<file path="src/rtl/pcrc_generator.sv">
// rtl/pcrc_generator.sv - CAN XL transmit preface CRC accumulator and serialiser
module pcrc_generator #(
  parameter logic [12:0] POLY       = 13'h1C1F,
  parameter logic [12:0] INIT       = 13'h0000,
  parameter bit          INCL_STUFF = 1'b1
) (
  input  logic        clk,
  input  logic        g_rst,
  input  logic        tx_start,
  input  logic        tx_bit_en,
  input  logic        tx_bit,
  input  logic        tx_stuff_bit,
  input  logic        pcrc_send,
  input  logic        act_err_frm_tx,
  input  logic        psv_err_frm_tx,
  input  logic        arb_lost,
  input  logic        tx_success,
  output logic [12:0] pcrc,
  output logic        pcrc_bit,
  output logic        pcrc_bit_vld,
  output logic        pcrc_done,
  output logic        busy
);

  localparam logic [1:0] IDLE = 2'd0;
  localparam logic [1:0] CALC = 2'd1;
  localparam logic [1:0] SEND = 2'd2;
  localparam logic [1:0] DONE = 2'd3;

  logic [1:0]  state;
  logic [12:0] shadow;
  logic [3:0]  count;
  logic        abort;
  logic        fb;
  logic        calc_take;

  assign abort     = act_err_frm_tx | psv_err_frm_tx | arb_lost;
  assign fb        = tx_bit ^ pcrc[12];
  assign calc_take = tx_bit_en & (~tx_stuff_bit | INCL_STUFF);

  assign pcrc_bit     = (state == SEND) & shadow[12];
  assign pcrc_bit_vld = (state == SEND);
  assign busy         = (state == CALC) | (state == SEND);

  always_ff @(posedge clk or posedge g_rst) begin
    if (g_rst) begin
      state     <= IDLE;
      pcrc      <= 13'd0;
      shadow    <= 13'd0;
      count     <= 4'd0;
      pcrc_done <= 1'b0;
    end else begin
      pcrc_done <= 1'b0;
      if (abort || tx_success) begin
        state <= IDLE;
      end else if (tx_start) begin
        pcrc  <= INIT;
        count <= 4'd0;
        state <= CALC;
      end else begin
        case (state)
          CALC: begin
            // a strobe coinciding with pcrc_send belongs to the PCRC field, not the preface
            if (pcrc_send) begin
              shadow <= pcrc;
              state  <= SEND;
            end else if (calc_take) begin
              pcrc <= {pcrc[11:0], 1'b0} ^ (fb ? POLY : 13'd0);
            end
          end
          SEND: begin
            // stuff bits are inserted by the formatter and never consume a CRC bit
            if (tx_bit_en && !tx_stuff_bit) begin
              shadow <= {shadow[11:0], 1'b0};
              count  <= count + 4'd1;
              if (count == 4'd12) begin
                state     <= DONE;
                pcrc_done <= 1'b1;
              end
            end
          end
          default: ;
        endcase
      end
    end
  end

endmodule

</file>
<file path="config.mk">
export PLATFORM = ihp-sg13g2
export DESIGN_NAME = pcrc_generator
export DESIGN_NICKNAME = d
export VERILOG_FILES = /design/src/rtl/pcrc_generator.sv
export SDC_FILE = /design/constraint.sdc
export NUM_CORES = 1
export LEC_CHECK = 0
export ABC_AREA = 1
export BUFFER_PORTS_ARGS = -buffer_cell sg13g2_buf_2
export CAP_MARGIN = 10
export CORE_ASPECT_RATIO = 1.2
export CORE_MARGIN = 20
export CORE_UTILIZATION = 57
export DETAILED_ROUTE_END_ITERATION = 12
export GPL_ROUTABILITY_DRIVEN = 0
export PLACE_DENSITY = 0.82
export SYNTH_ARGS = -nofsm -noshare
export SYNTH_HDL_FRONTEND = slang
export SYNTH_SLANG_ARGS = --single-unit
</file>
<file path="constraint.sdc">
create_clock -name clk -period 1.3 [get_ports clk]
set_clock_uncertainty 0.1 [all_clocks]
set_input_delay 0.065 -clock clk [delete_from_list [all_inputs] [get_ports clk]]
set_output_delay 0.065 -clock clk [all_outputs]
set_load 0.01 [all_outputs]
</file>
==> flow_results.org, run 1 <==
** Floorplan
- In this run the horizontal extent of the chip is 108 um.
- Across the placement rows, the number of tap cells is 0.
- The die is 122 um tall.
- The core region is 5120 um^2.
- The initial utilization of the core area, before any placement, comes to between 60 and 70%.
- I/O pins :: 28
- Core Rows :: 20
- Die outline area :: 13200 um^2

** Timing
- Setup repair after global routing left no endpoint under its margin.
- The worst path in the final design needs a cycle of 1.21 ns, including I/O delays and setup.
- Timing would allow up to 0.828 GHz.
- Setup violations remaining at the end of the flow were counted as 0.
- The number of slew-limit violations in the final report came to 0.
- Slew at the pin closest to its max-slew limit :: 0.422 ns
- Max-fanout violation count :: 0
- Post-route clock period utilization :: 92.9%
- Summed over all failing endpoints, the final setup total negative slack is 0 ns.
- The final-report hold violation count was 0.
- Headroom to the max-slew limit came out at 83.2%.

** Detailed routing
- Overall via count from detail_route :: 1465
- Post-detailed-route via-to-cell ratio :: 5.10
- In this run the remaining antenna-violating nets after routing total 0.
- DRT Metal2 WL :: 2940 um
- Routed wire length :: 5320 um
- The first detailed-routing pass ran for 4 iterations.
- DRC violation total after the first TritonRoute iteration :: 91
- Routed wire per std cell :: between 15 and 20 um
- Metal3 Wirelength :: approximately 2300 um
- DRC violation count after routing :: 0
- Metal4 WL :: approximately 120 um

** Clock tree
- Skew-Pair Late Insertion Delay :: around 0.22 ns
- The clock passes through at most 2 buffers.
- Clock-pin slew was measured on the worst setup and hold paths at approximately 0.040 ns.
- The root buffer cell chosen for the clock tree is buf_4.
- The H-tree was split into 3 levels.
- CTS tree :: built
- Number of clock sinks :: 33
- The number of clock buffers added by TritonCTS is 9.

** Setup path
- Worst endpoint data arrival time :: roughly 1.2 ns
- The worst setup path is launched from a flip-flop.
- The worst setup path is of the flip-flop to flip-flop kind.
- In this run the worst path has a maximum fanout of 6.
- CP endpoint kind :: flip-flop
- The setup check on the worst reg-to-reg path leaves a slack of 0.09 ns.
- For the worst setup path, the data required time is between 1 and 1.5 ns.

** Layout
- Most frequent cells in the layout :: 101 x nand2_1, 33 x dfrbpq_1, 31 x buf_2
- Leading cell type in the layout, fill and taps excluded :: nand2_1
- After filler insertion, the fill cell instance count of the layout stands at 262.
- The repair_antennas step left the layout with diodes totalling 0.
- Final #Nets :: 293
- Share of cells above drive strength 1 :: 18.1%
- In the final layout, flip-flops and latches occupy approximately 1600 um^2.
- Area added between synthesis and finish :: 18.6%
- Summing all multi-input logic gate instances after layout gives 1360 um^2.

** Power
- Leakage power :: 99.1 nW
- Of the total power, the share spent switching nets is between 10 and 15%.
- In this run the power density over the cells is 529 nW/um^2.
- Internal power comes to 0.00170 W.
- Summed over all nets, the switching power comes to 0.000291 W.
- Registers are responsible for a little over two thirds of the overall power.
- The design draws slightly below 0.002 W.
- Comb pwr share :: approximately 4.3%
- Fraction of power consumed by the clock network :: 25.1%
- Worst vdd rail ir drop :: 11800 uV

** Logic synthesis
- After synthesis the netlist holds a flip-flop and latch count of 33.
- The synthesized design devotes to its leading area cell type 50.9% of total area.
- Library cell with the largest summed area after synthesis :: dfrbpq_1
- Counting distinct cell types in the post-synthesis netlist gives 19.
- Fraction of the yosys area taken by sequential cells :: 50.9%
- By area the synthesized netlist is led by dfrbpq_1 51%, nand2_1 23%, nand3_1 4.6%, o21ai_1 3.7%, xnor2_1 3.7%.
- Cell Area, Synth :: ~3200 um^2
- Mapped Avg Cell Area :: ~14 um^2
- Total nets after synthesis :: 239
- Post-synthesis instance total :: 228
- For this run, the number of Yosys warnings is 1.

** Global route
- Vias in the first global route :: 1466
- Entering global routing, the biggest net connects 9 pins.
- First-pass GRT wire length :: 8600 um
- Grt total ovfl :: 0
- Overall track demand over capacity in global routing :: 5.95%
- Initial antenna violation count :: 0

** Job
- Max-cap violations :: 0

** Place
- Buffers placed on the I/O ports in this run total 27.
- Final HPWL DP :: 4080 um

** Status
- The flow ran to the end, and the final reports show no timing, DRC or antenna violations.

** Min path
- Class of the most critical hold timing path :: input pin to flip-flop
flip-flops by register name, summed over array words and instances, names as in the netlist:
signal,cells
count,4
pcrc,13
pcrc_done,1
shadow,13
state,2
stage by stage:
step	instance area, um^2	worst slack [ns]	std cells	utilization (%)	hold slack [ns]
after floorplan	3170	0.312	228	-	0.0887
after global placement	3500	0.116	265	68.4	0.176
after detailed placement	3500	0.145	265	68.4	0.180
after CTS	3750	0.0940	286	73.3	0.00265
after global routing	3760	0.00574	287	73.5	0.00893
final	3760	0.0927	287	73.5	0.00902
area by class of cell:
type	instances	share of cell area, %
sequential	33	43.0
multi-input combinational	165	36.2
timing repair buffer	50	12.8
inverter	23	3.57
clock buffer	9	3.47
clock inverter	7	1.01
cells by family after synthesis:
kind of cell,synth area share (%)
AND/OR/NAND/NOR,34.6
flip-flops,50.9
XOR/XNOR,3.66
buffers and inverters,6.23
AO/OA/AOI/OAI,4.57
critical path, stage by stage (launching register included):
cell and delay [ns]:
dfrbpq_1 0.22, nand2_2 0.12, inv_2 0.07, nand2_2 0.08, nor3_1 0.11, dlygate4sd3_1 0.39
path summary, 6_finish.rpt:
check | start | end | cells past startpoint
max | state[1] | pcrc_done | 5
min | tx_start | count[1] | 4
max reg2reg | state[1] | pcrc_done | 5
min reg2reg | shadow[12] | shadow[12] | 2
max in group asynchronous | g_rst | pcrc[12] | 3
min in group asynchronous | g_rst | pcrc[0] | 2
metal layers:
layer	share of wire [%]	vias up	GRT usage, %
Metal5	0	-	0
Metal2	55	605	16.2
Metal3	42	18	8.84
Metal4	2.2	0	0
Metal1	-	842	-
timing repair:
| item | 4_1_cts | 5_1_grt |
|---|---|---|
| resized for setup | 0 | 1 |
| setup buffers | 0 | 1 |
| setup endpoints to repair | 0 | 1 |
| hold buffers | 5 | 0 |
| hold endpoints to repair | 3 | 0 |
power groups by stage:
| stage | Sequential (W) | Clock, W | Combinational [W] |
|---|---|---|---|
| after floorplan | 0.00142 | 0 | 0.0000488 |
| final | 0.00140 | 0.000500 | 0.0000858 |
| after global routing | 0.00140 | 0.000549 | 0.0000954 |
| after global placement | 0.00142 | 0 | 0.0000758 |
| after detailed placement | 0.00142 | 0 | 0.0000777 |
| after CTS | 0.00140 | 0.000514 | 0.0000834 |
cell usage after synthesis:
cell,instances
nand2_2,4
inv_2,2
inv_4,1
buf_2,3
xnor2_1,8
nand2b_1,2
nor2b_1,4
o21ai_1,13
nor2_1,7
nor3_1,3
buf_4,1
dfrbpq_1,33
nor2_2,3
a21oi_1,3
nand4_1,1
inv_1,20
nand2_1,101
nand3_1,16
buf_1,3
(Power assumes the default switching activity.)
==> run 2, diff against run 1 <==
==> constraint.sdc (replaced) <==
create_clock -name clk -period 1.3 [get_ports clk]
set_clock_uncertainty 0.1 [all_clocks]
set_input_delay 0.195 -clock clk [delete_from_list [all_inputs] [get_ports clk]]
set_output_delay 0.195 -clock clk [all_outputs]
set_load 0.01 [all_outputs]
==> run 2 against run 1 <==
Sequential share of layout area is 0.87 points higher. Non-clock buffer count fell by 2. Cell count decreased by 0.70%. Critical path type is now flip-flop to primary output. Largest cell class unchanged. Highest routed layer unchanged.
==> flow_results.org, run 2 (synthesis gave the netlist of run 1 again) <==
** Setup path
- The worst register-to-register path ends at shadow[10].
- STA puts the critical path data required time at 1.00 ns.
- R2R setup slack :: 0.11 ns
- Start of the worst register-to-register path :: state[0]
- Logic depth of the worst register-to-register path :: 9
- Highest fanout seen on the critical path :: 6
- The worst setup path is launched from a flip-flop.
- CP endpoint kind :: primary output
- For the worst setup path, the data arrival time is around 0.9 ns.
- Crit path kind :: flip-flop to primary output

** Min path
- The worst hold path passes through 4 cells.
- The tightest min-delay check is of the input pin to flip-flop type.
- In this run the most critical hold path is launched from tx_stuff_bit.
- End point of the worst hold path :: pcrc_done

** Clock tree
- Cts repair resizes :: 0
- Number of H-tree levels :: 3
- After clock tree synthesis, the clock-pin slew on the worst setup and hold paths is 0.04 ns.
- CTS tree :: built
- Cts bufs inserted :: 9
- No sink is reached through more buffers than the 2 on the longest clock path.
- For this design, the sink count on the clock tree is 33.
- The clock reaches the later pin of the worst-skew pair after 0.22 ns.
- Root buffer cell :: buf_4
- The number of hold buffers added after CTS was 0.

** Layout
- Registers with the most flip-flops :: pcrc (13), shadow (13), count (4)
- Summing all multi-input logic gate instances after layout gives 1360 um^2.
- Leading cell type in the layout, fill and taps excluded :: nand2_1
- Area added between synthesis and finish :: 16.2%
- In the final layout, the share of cells above drive strength 1 is between 10% and 20%.
- Summing all flip-flop and latch instances after layout gives 1620 um^2.
- After filler insertion, the fill cell instance count of the layout stands at 260.
- Most frequent cells in the layout :: 101 x nand2_1, 33 x dfrbpq_1, 30 x buf_2
- The number of antenna diodes in the final layout is 0.
- Final #Nets :: 291

** Timing
- Setup_tns :: 0 ns
- Number of pins exceeding their max-slew limit in the final report :: 0
- RSZ-0062 raised after global routing :: false
- For the pin with the worst max-slew slack, the measured transition is 0.431 ns.
- Final hold analysis gives a worst-case slack of 0.108 ns.
- Final min period :: 1.21 ns
- The final critical path takes up 93.1% of the cycle.
- Setup violations remaining at the end of the flow were counted as 0.
- The final-report hold violation count is 0.
- The worst pin sits at a relative slew slack of 82.8%.
- Highest clock rate :: 0.826 GHz
- The max-fanout violation count came to 0.

** Floorplan
- The core region is 5120 um^2.
- I/O pins :: 28
- Tap cell instance count :: 0
- Chip Width :: around 110 um
- Once the floorplan was initialized, standard cells occupied 62.0% of the core.
- The floorplan step defined a die boundary enclosing around 13000 um^2.
- From bottom edge to top edge, the die measures 122 um.
- Core Rows :: 20

** Detailed routing
- The first detailed-routing pass ran for 4 iterations.
- The detailed router finished its first iteration with 79 violations.
- Dividing the detail-routed wire length by the instance count gives 18.5 um.
- Post-detailed-route via-to-cell ratio :: ~5.3
- After detailed routing, the number of remaining DRC violations is 0.
- Routed wire length :: 5280 um
- Number of nets with antenna violations after routing :: 0
- Detailed routing inserted a total of 1523 vias.

** Global route
- Global routing used 6.15% of the available tracks across all layers.
- The number of antenna violations at the first check in global routing is 0.
- Vias in the first global route :: about 1500
- The first global-routing pass estimated about 8800 um of wire.
- Largest net degree at the start of global routing :: 9
- Grt total ovfl :: 0

** Job
- Max-cap violations :: 0

** Status
- Status :: completed

** Power
- Power comes to 0.00200 W.
- IR analysis of the VDD net gives a maximum drop of 6550 uV.
- For this design the ratio of total power to cell area is 541 nW/um^2.
- In this run the static leakage power is about 100 nW.

** Place
- After legalization and detailed placement, the total HPWL measured between 3000 and 4000 um.
- During placement, the flow inserted port buffers numbering 27.
[run 2: critical path, cell delays in order (launching register included)]
cell	delay, ns
dfrbpq_1	0.19
inv_2	0.04
nand2_2	0.06
buf_1	0.12
buf_1	0.13
nor2b_1	0.07
buf_2	0.09
[run 2: what timing repair did]
item | 4_1_cts | 5_1_grt
setup buffers | 2 | 0
setup endpoints to repair | 1 | 0
hold endpoints to repair | 0 | 0
[run 2: worst max path at each step]
stage / depth (start not counted) / startpoint / to
floorplan: 1 / g_rst / count[0]
global placement: 7 / tx_start / pcrc[0]
detailed placement: 8 / arb_lost / shadow[11]
CTS: 6 / state[0] / pcrc_bit
global route: 8 / state[1] / shadow[10]
finish: 6 / state[0] / pcrc_bit
[run 2: metrics by stage]
| step | cells | area [um^2] | util [%] | worst slack (ns) |
|---|---|---|---|---|
| after floorplan | 228 | 3170 | - | 0.225 |
| after global placement | 267 | 3500 | 68.5 | 0.145 |
| after detailed placement | 267 | 3500 | 68.5 | 0.157 |
| after CTS | 285 | 3690 | 72.1 | 0.0718 |
| after global routing | 285 | 3690 | 72.1 | 0.00147 |
| final | 285 | 3690 | 72.1 | 0.0899 |
[run 2: final cells by class]
class	instances	share of cell area [%]
sequential	33	43.8
multi-input combinational	165	36.8
timing repair buffer	48	11.1
inverter	23	3.64
clock buffer	9	3.54
clock inverter	7	1.03
[run 2: power breakdown]
part	total [W]	switching (W)	internal [W]
Clock	0.000518	0.000248	0.000269
Sequential	0.00140	0.0000106	0.00139
Combinational	0.0000772	0.0000459	0.0000313
[run 2: metal layers]
layer | up-vias | wire length (um) | GRT usage, %
Metal5 | - | 0 | 0
Metal4 | 0 | 170 | 0
Metal3 | 33 | 2190 | 8.60
Metal2 | 652 | 2920 | 17.5
Metal1 | 838 | - | -
==> run 3, diff against run 2 <==
CORE_MARGIN = 25   (was 20)
==> run 3 against run 2 <==
Sequential share of layout area down 0.065 points. Combinational power about the same. Global-route usage down 1.1 points. Worst setup slack better by 0.052 ns.
==> flow_results.org, run 3 (synthesis gave the netlist of run 1 again) <==
** Floorplan
- Chip Width :: approximately 120 um
- Die height :: 132 um
- In this run the standard cell core region covers around 5300 um^2.
- 28 I/O pins were placed.
- Core Rows :: 21
- Die outline area :: between 15000 and 20000 um^2
- Tap cell instance count :: 0
- The initial utilization of the core area, before any placement, comes to slightly below 60%.

** Setup path
- Max stage delay on crit path :: ~0.22 ns
- Start of the worst register-to-register path :: pcrc[12]
- In this run the worst path has a maximum fanout of 7.
- Data arrives at the worst endpoint at 0.86 ns.
- Crit path kind :: flip-flop to primary output
- On the critical path the largest part of the delay comes from buffers and inverters.
- Cells traversed along the worst timing path :: nand2_2 > buf_1 > nor2b_1 > buf_2
- The critical path contains buffers and inverters numbering 2 combined.
- STA classifies the critical path endpoint as a primary output.
- Terminus of the critical flop-to-flop path :: pcrc[4]
- Startpoint type of the worst setup path :: flip-flop
- Critical-path cell with the highest stage delay :: dfrbpq_1
- R2R setup slack :: 0.15 ns
- Logic depth of the worst register-to-register path :: 4
- Data required time at the worst endpoint :: 1.00 ns

** Global route
- The number of global-route vias before repair came to 1475.
- Overall track demand over capacity in global routing :: 5.06%
- Grt total ovfl :: 0
- Largest net degree at the start of global routing :: 9
- The number of antenna violations at the first check in global routing was 0.
- First-pass GRT wire length :: ~8800 um

** Detailed routing
- Number of nets with antenna violations after routing :: 0
- For this block, the via count after detailed routing is 1494.
- Metal3 Wirelength :: ~2100 um
- Routed wire per std cell :: 18.8 um
- Before antenna repair, the detailed router went through 4 iterations.
- Post-detailed-route via-to-cell ratio :: 5.21
- DRC violation total after the first TritonRoute iteration :: 74
- After detailed routing, the number of remaining DRC violations is 0.
- In the final routing, the length of wire on Metal2 measures approximately 3100 um.
- Routed wire length :: between 5000 and 6000 um
- Summed over all nets, wire length on Metal4 after detailed routing comes to 135 um.
- After detailed routing, no signal wire sits above Metal4.

** Power
- Overall Power :: 0.00199 W
- IR analysis of the VDD net gives a maximum drop of approximately 5600 uV.
- Fraction of power consumed by the clock network :: 25.6%
- Of the total power, registers draw 70.5%.
- Leakage power :: 120 nW
- Summed over all nets, the switching power comes to between 0.0002 and 0.0003 W.
- Per report_power, the combinational group accounts for approximately 3.9% of the total.
- Power per cell area :: 538 nW/um^2
- Of the total power, the share spent switching nets is 14.9%.
- Internal power consumption :: 0.00169 W

** Min path
- Along the worst hold path, the cell count comes to 4.
- Start point of the worst min-delay path :: tx_stuff_bit
- End point of the worst hold path :: pcrc_done
- The min-delay analysis places its worst path in the category input pin to flip-flop.

** Job
- Max-cap violations :: 0

** Timing
- Number of pins exceeding their max-slew limit in the final report :: 0
- At the pin with the least slew margin, the transition time is 0.439 ns.
- Final Hold Vio Count :: 0
- Headroom to the max-slew limit :: 82.5%
- The worst path needs 1.16 ns of the cycle, external delays included.
- Highest clock rate :: 0.864 GHz
- Setup_tns :: 0 ns
- Post-route clock period utilization :: between 80% and 90%
- Setup-violating endpoint count in the final report :: 0
- RSZ-0062 raised after global routing :: false
- Max-fanout violation count :: 0

** Layout
- Area added between synthesis and finish :: 16.4%
- Leaving out fill and tap cells, the most frequent cell in the layout is nand2_1.
- Final #Nets :: 293
- The largest registers in the layout are pcrc (13), shadow (13), count (4).
- The repair_antennas step left the layout with diodes totalling 0.
- Cells fill 69.3% of the core in the end.
- The layout has 265 filler cells.
- Share of cells above drive strength 1 :: 16.7%
- Most frequent cells in the layout :: 101 x nand2_1, 33 x dfrbpq_1, 29 x buf_2

** Place
- During placement, the flow inserted port buffers numbering 27.
- Detailed placement finished with a half-perimeter wire length of between 4000 and 5000 um.

** Clock tree
- Number of H-tree levels :: 3
- The clock net in this run drives a total of 33 sinks.
- For this design, the CTS-stage hold fixing added 0 buffers.
- Cts repair resizes :: 0
- After clock tree synthesis, the clock-pin slew on the worst setup and hold paths is about 0.040 ns.
- CTS tree :: built
- CTS placed an instance of buf_4 at the clock tree root.
- Cts bufs inserted :: 9
- Post-CTS setup buffers :: 0
- CTS max path bufs :: 2
- Skew-Pair Late Insertion Delay :: 0.22 ns

** Status
- Status :: completed
==> run 3: changes by cell type in the layout (fill, tap and decap cells not counted), sizes merged <==
cell  change
buf       +2
==> run 3: metrics by stage <==
| step | cells | area, um^2 | hold WS [ns] | worst slack (ns) |
|---|---|---|---|---|
| 2_1_floorplan | 228 | 3170 | 0.163 | 0.225 |
| 5_1_grt | 287 | 3690 | 0.0967 | 0.0340 |
| 3_5_place_dp | 271 | 3530 | 0.179 | 0.131 |
| 6_report | 287 | 3690 | 0.110 | 0.142 |
| 4_1_cts | 287 | 3690 | 0.0980 | 0.126 |
| 3_3_place_gp | 271 | 3530 | 0.178 | 0.158 |
==> run 3: power by group through the flow <==
stage	Sequential (W)	Combinational (W)	Clock [W]
after floorplan	0.00142	0.0000488	0
after CTS	0.00140	0.0000777	0.000518
final	0.00140	0.0000773	0.000509
after detailed placement	0.00142	0.0000774	0
after global placement	0.00142	0.0000760	0
after global routing	0.00140	0.0000854	0.000570
==> run 3: how the worst max path moves through the flow <==
| stage | cells after the start | slack (ns) | to | from |
|---|---|---|---|---|
| global route | 4 | 0.03 | pcrc_bit | state[1] |
| finish | 4 | 0.14 | pcrc_bit | state[1] |
| CTS | 4 | 0.13 | pcrc_bit | state[1] |
| global placement | 8 | 0.16 | pcrc[3] | arb_lost |
| detailed placement | 8 | 0.13 | pcrc[12] | arb_lost |
| floorplan | 1 | 0.23 | count[0] | g_rst |
==> run 3: worst min-delay path, delay by kind of cell <==
kind	cells	cell delay (ns)
simple gates	3	0.15
buf+inv	1	0.05
==> run 3: area by class of cell <==
class,instances,area [um^2],area share (%)
Clock buffer,9,131,3.54
Clock inverter,7,38.1,1.03
Inverter,23,134,3.63
Multi-Input combinational cell,165,1360,36.8
Sequential cell,33,1620,43.8
Timing Repair Buffer,50,415,11.2
==> run 3: per-layer routing <==
| metal | up-vias | track usage (%) |
|---|---|---|
| Metal3 | 26 | 7.27 |
| Metal1 | 842 | - |
| Metal5 | - | 0 |
| Metal2 | 626 | 13.7 |
| Metal4 | 0 | 0 |
